### src/rtl/bus_arbiter.sv
// Two-port bus arbiter: round-robin on contention, burst-limited ownership with preemption,
// and a one-cycle turnaround gap on every release.
module bus_arbiter #(
  parameter int AW        = 16,
  parameter int DW        = 16,
  parameter int MAX_BURST = 4
) (
  input  logic          clk,
  input  logic          reset,
  input  logic [1:0]    req,
  input  logic [1:0]    done,
  input  logic [AW-1:0] addr0,
  input  logic [AW-1:0] addr1,
  input  logic [DW-1:0] wdata0,
  input  logic [DW-1:0] wdata1,
  input  logic          we0,
  input  logic          we1,
  output logic [1:0]    gnt,
  output logic [AW-1:0] bus_addr,
  output logic [DW-1:0] bus_wdata,
  output logic          bus_we,
  output logic          bus_oe,
  output logic          preempt
);

  localparam int CW = $clog2(MAX_BURST + 1);

  typedef enum logic [1:0] {IDLE, GNT0, GNT1, GAP} state_t;

  state_t          state_q, state_d;
  logic [1:0]      gnt_q, gnt_d;
  logic            last_owner_q, last_owner_d;
  logic [CW-1:0]   burst_cnt_q, burst_cnt_d;
  logic            preempt_q, preempt_d;

  logic            owner;
  logic            own_req, own_done, other_req, burst_hit, owned;

  always_comb begin
    owner     = (state_q == GNT1);
    owned     = (state_q == GNT0) || (state_q == GNT1);
    own_req   = owner ? req[1]  : req[0];
    own_done  = owner ? done[1] : done[0];
    other_req = owner ? req[0]  : req[1];
    burst_hit = (burst_cnt_q == CW'(MAX_BURST - 1)) && other_req;
  end

  always_comb begin
    state_d      = state_q;
    last_owner_d = last_owner_q;
    burst_cnt_d  = burst_cnt_q;
    preempt_d    = 1'b0;
    gnt_d        = 2'b00;

    case (state_q)
      IDLE, GAP: begin
        case (req)
          2'b01:   state_d = GNT0;
          2'b10:   state_d = GNT1;
          2'b11:   state_d = last_owner_q ? GNT0 : GNT1;
          default: state_d = IDLE;
        endcase
      end
      GNT0, GNT1: begin
        if (own_done || !own_req || burst_hit) begin
          state_d   = GAP;
          // Only a release forced by the burst limit counts as preemption.
          preempt_d = own_req && !own_done && burst_hit;
        end
      end
      default: state_d = IDLE;
    endcase

    if (!owned && (state_d == GNT0 || state_d == GNT1)) begin
      burst_cnt_d  = '0;
      last_owner_d = (state_d == GNT1);
    end else if (owned && state_d != GAP) begin
      if (burst_cnt_q != CW'(MAX_BURST)) burst_cnt_d = burst_cnt_q + 1'b1;
    end else if (state_d == GAP) begin
      burst_cnt_d = '0;
    end

    if (state_d == GNT0)      gnt_d = 2'b01;
    else if (state_d == GNT1) gnt_d = 2'b10;
  end

  always_ff @(posedge clk or negedge reset) begin
    if (!reset) begin
      state_q      <= IDLE;
      gnt_q        <= 2'b00;
      last_owner_q <= 1'b1;
      burst_cnt_q  <= '0;
      preempt_q    <= 1'b0;
    end else begin
      state_q      <= state_d;
      gnt_q        <= gnt_d;
      last_owner_q <= last_owner_d;
      burst_cnt_q  <= burst_cnt_d;
      preempt_q    <= preempt_d;
    end
  end

  // Shared bus is a pure decode of the registered state, so reset clears it immediately.
  always_comb begin
    bus_addr  = '0;
    bus_wdata = '0;
    bus_we    = 1'b0;
    bus_oe    = 1'b0;
    if (state_q == GNT0) begin
      bus_addr  = addr0;
      bus_wdata = wdata0;
      bus_we    = we0;
      bus_oe    = 1'b1;
    end else if (state_q == GNT1) begin
      bus_addr  = addr1;
      bus_wdata = wdata1;
      bus_we    = we1;
      bus_oe    = 1'b1;
    end
  end

  assign gnt     = gnt_q;
  assign preempt = preempt_q;

endmodule
### config.mk
export PLATFORM = ihp-sg13g2
export DESIGN_NAME = bus_arbiter
export DESIGN_NICKNAME = d
export VERILOG_FILES = /design/src/rtl/bus_arbiter.sv
export SDC_FILE = /design/constraint.sdc
export NUM_CORES = 1
export LEC_CHECK = 0
export ABC_AREA = 1
export BUFFER_PORTS_ARGS = -buffer_cell sg13g2_buf_2
export CAP_MARGIN = 30
export CORE_AREA = 25 25 109 112
export CTS_CLUSTER_SIZE = 8
export DETAILED_ROUTE_END_ITERATION = 12
export DIE_AREA = 0 0 134 137
export MAX_ROUTING_LAYER = Metal4
export SYNTH_ARGS = -nofsm -noshare
export SYNTH_HDL_FRONTEND = slang
export SYNTH_SLANG_ARGS = --single-unit
### constraint.sdc
create_clock -name clk -period 1.5 [get_ports clk]
set_clock_uncertainty 0.15 [all_clocks]
set_input_delay 0.45 -clock clk [delete_from_list [all_inputs] [get_ports clk]]
set_output_delay 0.45 -clock clk [all_outputs]
set_load 0.02 [all_outputs]
==> results of run 1 <==
[where the power goes]
part	internal, mW	total (mW)	switching (mW)
sequential	0.436	0.467	0.0312
clock	0.0751	0.126	0.0504
combinational	0.706	1.61	0.908
[worst max-delay path, stage by stage (launching register included)]
cell	delay, ns
dfrbpq_2	0.20
inv_4	0.03
nor2_2	0.08
buf_8	0.11
buf_16	0.08
nand2_2	0.04
o21ai_1	0.05
buf_2	0.13
[registers in the layout, summed over array words and instances, names as in the netlist]
signal	cells
burst_cnt_q	3
gnt	2
last_owner_q	1
preempt	1
state_q	2
[synth_stat cells, drive strengths merged]
library cell,instances
xnor2,1
inv,42
nor2,9
nand2b,3
o21ai,36
nand2,52
a21oi,3
nor3,3
or2,1
buf,7
nand3,4
nor2b,1
nand4,1
dfrbpq,9
[final cells by class]
cell class              count  share of cell area
repair buffers            129               0.423
flip-flops and latches      9               0.145
clock buffers               3              0.0142
clock inverters             1             0.00178
multi-input cells         114               0.339
inverters                  42              0.0765
[logic make-up (layout without fill, tap and decap cells)]
| family | count (synthesis) | in the layout | synth area share |
|---|---|---|---|
| simple gates | 74 | 74 | 0.345 |
| buf+inv | 49 | 175 | 0.177 |
| compound gates | 39 | 39 | 0.211 |
| flops | 9 | 9 | 0.259 |
| xor+xnor | 1 | 1 | 0.00852 |
[metrics by stage]
| stage | cell area (µm²) | hold WS, ns | setup slack [ns] | TNS, ns |
|---|---|---|---|---|
| floorplan | 1700 | 0.120 | 0.203 | 0 |
| global placement | 2760 | 0.145 | 0.0724 | 0 |
| detailed placement | 2760 | 0.140 | 0.0469 | 0 |
| CTS | 2880 | 0.150 | -0.00368 | -0.00368 |
| global route | 3060 | 0.175 | -0.0571 | -0.886 |
| finish | 3060 | 0.146 | 0.0166 | 0 |
[per-layer routing]
metal | routed length [µm] | track usage | up-vias
Metal1 | - | - | 776
Metal2 | 4170 | 0.126 | 585
Metal3 | 2870 | 0.0692 | 12
Metal4 | 70 | 0 | 0
Metal5 | 0 | - | -
[final timing paths]
kind,startpoint,to,slack [ns]
worst max-delay path,state_q[1]$_DFF_PN0_,bus_wdata[13],0.02
worst min-delay path,last_owner_q$_DFFE_PN1P_,last_owner_q$_DFFE_PN1P_,0.15
worst max register to register,state_q[1]$_DFF_PN0_,burst_cnt_q[2]$_DFFE_PN0P_,0.18
worst min register to register,last_owner_q$_DFFE_PN1P_,last_owner_q$_DFFE_PN1P_,0.15
max in group asynchronous,reset,preempt$_DFF_PN0_,0.66
min in group asynchronous,reset,burst_cnt_q[1]$_DFFE_PN0P_,0.32
[timing repair]
action                     in CTS  in global routing
setup buffers                   4                  2
setup endpoints to repair      22                 32
hold endpoints to repair        0                  0
gates cloned                    0                  0
gates resized for setup        10                 30
pin swaps                       2                  4
==> flow_metrics.tcl, run 1 <==
set metrics [dict create \
    hp-class "reg -> reg" \
    rsz0062_at_grt "yes" \
    fin_cells 298 \
    syn_nets 244 \
    placed_cells 289 \
    rows 22 \
    grt_util_all_layers 0.0654 \
    die_h_um 137 \
    clk_pin_slew_ns 0.04 \
    clockRootBuffer "buf_4" \
    wl_per_cell_um 23.9 \
    grt_antenna_before_repair 0 \
    layout_common_cells "111 x buf_2, 42 x inv_1, 36 x o21ai_1, 26 x nand2_2, 26 x nand2_1" \
    tightest_slew_ns 0.156 \
    grt_pass1_wl_um 9570 \
    postSynthCellCount 172 \
    floorplan.initialDensity 0.245 \
    synth.top_cell.area_share 0.259 \
    hold_viol 0 \
    start_kind "flop" \
    grt_pass1_vias 1318 \
    num_tap_cells 0 \
    io-pin-count 109 \
    final_core_util 0.441 \
    finalCritPeriodShare 0.989 \
    clock_sinks 9 \
    min_period_ns 1.48 \
    drive_gt1_frac 0.513 \
    vias 1373 \
    drc 0 \
    timing.max_slew.rel_slack 0.938 \
    die_area_um2 18400 \
    final_common_cell "buf_2" \
    report.final.setup_viol 0 \
    drv_fanout 0 \
    p_leak_nw 257 \
    cts_tree "built" \
    critPathKind "reg -> out" \
    areaGrowthSynthToFinish_pct 79.7 \
    cts_hold_buf 0 \
    ant_nets 0 \
    maxCapViolCount 0 \
    cp.arrival_ns 0.88 \
    wl_um 7110 \
    vdd_ir_drop_max_v 0.00457 \
    p_total_mw 2.21 \
    diodes 0 \
    die_x_um 134 \
    synth-seq-cells 9 \
    first_pass_iters 4 \
    numCtsBuffers 3 \
    slew_violations 0 \
    netlist_top_cells_area "dfrbpq_1 26%, nand2_1 20%, o21ai_1 19%" \
    dpl.hpwl_um 6260 \
    initialDrtViolationCount 67 \
    clockBufferDepth 2 \
    synth_warnings 1 \
    netlist_area_um2 1700 \
    rr_worst_depth 10 \
    seq_area_um2 445 \
    fillers 487 \
    place_congestion 0.777 \
    critPathMaxFanout 8 \
    nNetsFinal 371 \
    htreeDepth 1 \
    cp_data_required_time_ns 0.90 \
    synth_top_area_cell "dfrbpq_1" \
    max_freq_mhz 674 \
    synth_seq_area_share 0.259 \
    multi_input_area_um2 1040 \
    yosysUniqueCellTypes 19 \
    io_buffers 108 \
    whs_path_depth 2 \
    end_kind "primary output" \
    status "finished, final reports clean" \
    grt-ovfl-total 0 \
    core_um2 6950 \
    powerDensity_nw_per_um2 721 \
    clkLatencyLatePin_ns 0.16 \
    syn_area_per_cell_um2 9.91 \
    viasPerCell 4.61 \
    grt_max_degree 9 \
]
(Power assumes the default switching activity.)
==> inputs of run 2 (changes only) <==
--- a/config.mk
+++ b/config.mk
@@ -8,10 +8,10 @@
 export ABC_AREA = 1
 export BUFFER_PORTS_ARGS = -buffer_cell sg13g2_buf_2
 export CAP_MARGIN = 30
-export CORE_AREA = 25 25 109 112
+export CORE_AREA = 18 18 102 105
 export CTS_CLUSTER_SIZE = 8
 export DETAILED_ROUTE_END_ITERATION = 12
-export DIE_AREA = 0 0 134 137
+export DIE_AREA = 0 0 120 123
 export MAX_ROUTING_LAYER = Metal4
 export SYNTH_ARGS = -nofsm -noshare
 export SYNTH_HDL_FRONTEND = slang
==> run 2 against run 1 <==
Effect of this change:
- power down 10%
- largest cell class unchanged
- die area is 20% lower
- clock power barely moved
==> flow_metrics.tcl, run 2 (synthesis results as in run 1) <==
set metrics [dict create \
    status "finished, final reports clean" \
    min_period_ns 1.47 \
    critPathMaxFanout 7 \
    dpl.hpwl_um 5510 \
    drc 0 \
    clk_pin_slew_ns 0.04 \
    die_x_um 120 \
    ant_nets 0 \
    finalCritPeriodShare 0.983 \
    floorplan.initialDensity 0.245 \
    worstPathCellList "inv_4, nor2_2, buf_8, buf_2, nand2_1, o21ai_1, buf_2" \
    grt_antenna_before_repair 0 \
    top_register "burst_cnt_q" \
    slowest_stage "dfrbpq_2" \
    setup.worst_path.start "state_q[1]$_DFF_PN0_" \
    viasPerCell 4.56 \
    grt_max_degree 9 \
    drv_fanout 0 \
    drive_gt1_frac 0.436 \
    first_pass_iters 4 \
    pwr-share-seq 0.234 \
    switchingPower_uw 913 \
    cp_data_required_time_ns 0.90 \
    die_h_um 123 \
    pre_cts_ws_ns 0.0502 \
    diodes 0 \
    combPwrFrac 0.704 \
    vdd_ir_drop_max_v 0.00386 \
    rsz0062_at_grt "yes" \
    slew_violations 0 \
    final_core_util 0.412 \
    min_from "burst_cnt_q[2]$_DFFE_PN0P_" \
    num_tap_cells 0 \
    timing.max_slew.rel_slack 0.920 \
    seq_area_um2 443 \
    nNetsFinal 369 \
    io-pin-count 109 \
    clkLatencyLatePin_ns 0.16 \
    cp_top_family "buffers and inverters" \
    fin_cells 296 \
    maxCapViolCount 0 \
    clock_sinks 9 \
    rows 22 \
    start_kind "flop" \
    use_metal2 0.142 \
    timing.final.ws_setup_ns 0.0252 \
    cp_num_buf_inv 4 \
    grt_pass1_vias 1257 \
    crit_top_cell "buf_2" \
    end_kind "primary output" \
    hold_viol 0 \
    wl_um 6160 \
    cpPeakStageDelay_ns 0.20 \
    core_um2 6950 \
    multi_input_area_um2 962 \
    critPathKind "reg -> out" \
    grt_pass1_wl_um 8770 \
    tightest_slew_ns 0.200 \
    cp.arrival_ns 0.87 \
    placed_cells 286 \
    gr-max-usage-layer "Metal2" \
    cts_tree "built" \
    netSwitchingFraction 0.460 \
    powerDensity_nw_per_um2 693 \
    largest_reg_flops 3 \
    worstReg2RegStart "state_q[1]$_DFF_PN0_" \
    die_area_um2 14800 \
    grt_util_metal4 0 \
    grt_util_all_layers 0.0723 \
    clockRootBuffer "buf_4" \
    whs_ns 0.170 \
    report.final.setup_viol 0 \
    layout_common_cells "111 x buf_2, 47 x nand2_1, 42 x inv_1, 36 x o21ai_1, 11 x buf_1" \
    max_freq_mhz 678 \
    p_clk_frac 0.062 \
    p_leak_nw 265 \
    hp-class "reg -> reg" \
    grt_util_metal3 0.0743 \
    io_buffers 108 \
    intPower_mw 1.07 \
    vias 1349 \
    grt-ovfl-total 0 \
    wl_per_cell_um 20.8 \
    areaGrowthSynthToFinish_pct 68.2 \
    clockBufferDepth 2 \
    initialDrtViolationCount 40 \
    final_common_cell "buf_2" \
    numCtsBuffers 3 \
    htreeDepth 1 \
    fillers 496 \
    place_congestion 0.661 \
]
==> run 2: final cells by class <==
| cell class | instances | share of cell area |
|---|---|---|
| clock buffers | 3 | 0.0152 |
| clock inverters | 1 | 0.00190 |
| inverters | 42 | 0.0817 |
| multi-input cells | 114 | 0.336 |
| flip-flops and latches | 9 | 0.155 |
| repair buffers | 127 | 0.411 |
==> run 2: timing repair <==
action	4_1_cts	5_1_grt
endpoints found under the setup margin	33	33
gates resized for setup	10	3
pin swaps	1	3
hold buffers	0	0
setup buffers	1	5
cloned	0	0
==> run 2: tightest hold or removal path: cells and delay by family (launching register included) <==
kind | cells | cell delay, ns
flip-flops | 1 | 0.19
AND/OR/NAND/NOR | 2 | 0.10
==> run 2: power groups by stage <==
stage,clock network [mW],registers [mW],logic [mW]
CTS,0.127,0.465,1.36
detailed placement,0,0.466,1.28
global route,0.134,0.471,1.52
floorplan,0,0.472,0.758
global placement,0,0.465,1.28
finish,0.124,0.465,1.40
==> run 2: metal layers <==
| metal | up-vias | wire [µm] |
|---|---|---|
| Metal5 | - | 0 |
| Metal3 | 12 | 2510 |
| Metal4 | 0 | 43 |
| Metal1 | 776 | - |
| Metal2 | 561 | 3610 |
==> run 2: through the flow <==
step           power [mW]  cell area [µm²]  setup TNS, ns
3_5_place_dp         1.75             2710              0
6_report             1.99             2860              0
4_1_cts              1.95             2820              0
2_1_floorplan        1.23             1700              0
5_1_grt              2.13             2860         -0.654
3_3_place_gp         1.74             2710              0
==> run 2: path summary, 6_finish.rpt <==
check                                        endpoint  slack, ns  cells after the start
min                        burst_cnt_q[2]$_DFFE_PN0P_       0.17                      2
max                                      bus_addr[15]       0.03                      7
max reg2reg                burst_cnt_q[0]$_DFFE_PN0P_       0.13                     11
min reg2reg                burst_cnt_q[2]$_DFFE_PN0P_       0.17                      2
max in group asynchronous            gnt[1]$_DFF_PN0_       0.62                      2
min in group asynchronous    last_owner_q$_DFFE_PN1P_       0.32                      1
==> inputs of run 3 (changes only) <==
--- a/config.mk
+++ b/config.mk
@@ -8,11 +8,12 @@
 export ABC_AREA = 1
 export BUFFER_PORTS_ARGS = -buffer_cell sg13g2_buf_2
 export CAP_MARGIN = 30
-export CORE_AREA = 18 18 102 105
+export CORE_AREA = 18 18 86 89
 export CTS_CLUSTER_SIZE = 8
 export DETAILED_ROUTE_END_ITERATION = 12
-export DIE_AREA = 0 0 120 123
+export DIE_AREA = 0 0 104 107
 export MAX_ROUTING_LAYER = Metal4
+export PLACE_DENSITY = 0.8
 export SYNTH_ARGS = -nofsm -noshare
 export SYNTH_HDL_FRONTEND = slang
 export SYNTH_SLANG_ARGS = --single-unit
==> run 3 against run 2 <==
Effect of this change:
- the run now ends with negative setup slack unresolved
- sequential power hardly changed
- critical path depth stayed put
- first-iteration DRC count is 43% higher
- non-clock buffer count is 2 lower
- design area is 5.5% higher
- worst setup slack worse by 0.035 ns
- largest cell class unchanged
- worst hold slack worse by 0.015 ns
- clock power is 25% lower
- combinational power is 15% higher
- global-route usage is 3.1 points higher
- critical path type unchanged
==> flow_metrics.tcl, run 3 (synthesis results as in run 1) <==
set metrics [dict create \
    grt_max_degree 9 \
    max_freq_mhz 662 \
    io-pin-count 109 \
    grt_util_all_layers 0.103 \
    fillers 281 \
    initialDrtViolationCount 57 \
    highest_layer "Metal4" \
    slew_violations 0 \
    cts_tree "built" \
    maxCapViolCount 0 \
    reg2reg_slack_ns 0.15 \
    areaGrowthSynthToFinish_pct 77.4 \
    grt_antenna_before_repair 0 \
    report.final.setup_viol 1 \
    nNetsFinal 367 \
    status "complete, but fails checks" \
    cp.arrival_ns 0.91 \
    failed_checks "negative setup slack" \
    dpl.hpwl_um 5260 \
    top_register "burst_cnt_q" \
    powerDensity_nw_per_um2 718 \
    first_pass_iters 4 \
    p_total_mw 2.17 \
    wl_per_cell_um 21.1 \
    ant_nets 0 \
    hp-class "reg -> reg" \
    htreeDepth 1 \
    die_x_um 104 \
    largest_reg_flops 3 \
    layout_common_cells "114 x buf_2, 42 x inv_1, 36 x o21ai_1, 30 x nand2_1, 22 x nand2_2" \
    clock_sinks 9 \
    rsz0062_at_grt "yes" \
    wl_metal2_um 3480 \
    clockRootBuffer "buf_2" \
    tightest_slew_ns 0.208 \
    whs_ns 0.155 \
    worstPathCellList "inv_4, nor2_2, buf_8, buf_2, nand2_2, o21ai_1, buf_2" \
    drc 0 \
    die_h_um 107 \
    end_kind "primary output" \
    grt_pass1_vias 1342 \
    diodes 0 \
    slowest_stage "dfrbpq_2" \
    clk_pin_slew_ns 0.05 \
    wl_metal4_um 83 \
    wl_metal3_um 2660 \
    wl_um 6220 \
    timing.max_slew.rel_slack 0.917 \
    cp_data_required_time_ns 0.90 \
    cpPeakStageDelay_ns 0.21 \
    num_tap_cells 0 \
    hold_viol 0 \
    finalCritPeriodShare 1.01 \
    io_buffers 108 \
    grt_pass1_wl_um 8770 \
    die_area_um2 11100 \
    rows 18 \
    numCtsBuffers 3 \
    clkLatencyLatePin_ns 0.16 \
    drive_gt1_frac 0.510 \
    place_congestion 0.668 \
    vdd_ir_drop_max_v 0.0112 \
    floorplan.initialDensity 0.370 \
    timing.final.ws_setup_ns -0.00966 \
    vias 1376 \
    core_um2 4600 \
    grt-ovfl-total 0 \
    critPathMaxFanout 5 \
    critPathKind "reg -> out" \
    start_kind "flop" \
    pre_cts_ws_ns 0.0562 \
    clockBufferDepth 2 \
    final_common_cell "buf_2" \
    viasPerCell 4.68 \
    p_leak_nw 119 \
    drv_fanout 0 \
    crit_top_cell "buf_2" \
    min_period_ns 1.51 \
]
[run 3: worst max-delay path: cells and delay by family (launching register included)]
family                 cells  cell delay [ns]
AND/OR/NAND/NOR            2             0.14
buffers and inverters      4             0.36
flip-flops                 1             0.21
AO/OA/AOI/OAI              1             0.06
[run 3: worst paths after layout]
path / from / end / cells past startpoint
max: state_q[1]$_DFF_PN0_ / bus_wdata[9] / 7
min: last_owner_q$_DFFE_PN1P_ / last_owner_q$_DFFE_PN1P_ / 2
max reg2reg: state_q[1]$_DFF_PN0_ / burst_cnt_q[2]$_DFFE_PN0P_ / 11
min reg2reg: last_owner_q$_DFFE_PN1P_ / last_owner_q$_DFFE_PN1P_ / 2
max in group asynchronous: reset / preempt$_DFF_PN0_ / 2
min in group asynchronous: reset / burst_cnt_q[1]$_DFFE_PN0P_ / 1
[run 3: final cells by class]
class,instances,area [µm²],share of cell area
Multi-Input combinational cell,114,1020,0.339
Sequential cell,9,443,0.146
Inverter,42,234,0.0774
Clock inverter,1,5.44,0.00180
Clock buffer,3,27.2,0.00900
Timing Repair Buffer,125,1290,0.427
[run 3: through the flow]
stage	utilization	TNS [ns]	instance area, µm²	cells
6_report	0.656	-0.00966	3020	294
5_1_grt	0.656	-0.891	3020	294
4_1_cts	0.610	0	2810	291
3_5_place_dp	0.586	0	2700	284
3_3_place_gp	0.586	0	2700	284
2_1_floorplan	-	0	1700	172
[run 3: repair_timing]
action / CTS / global route
setup buffers: 3 / 3
setup endpoints to repair: 27 / 34
gates resized for setup: 10 / 29
pin swaps: 1 / 2
hold buffers: 0 / 0
[run 3: power by group]
part | internal [mW] | total [mW] | switching [mW]
Sequential | 0.432 | 0.464 | 0.0326
Clock | 0.0417 | 0.0924 | 0.0506
Combinational | 0.729 | 1.61 | 0.884
[run 3: routing by layer]
layer / up-vias / track usage
Metal3: 20 / 0.111
Metal4: 0 / 0
Metal5: - / -
Metal1: 769 / -
Metal2: 587 / 0.194
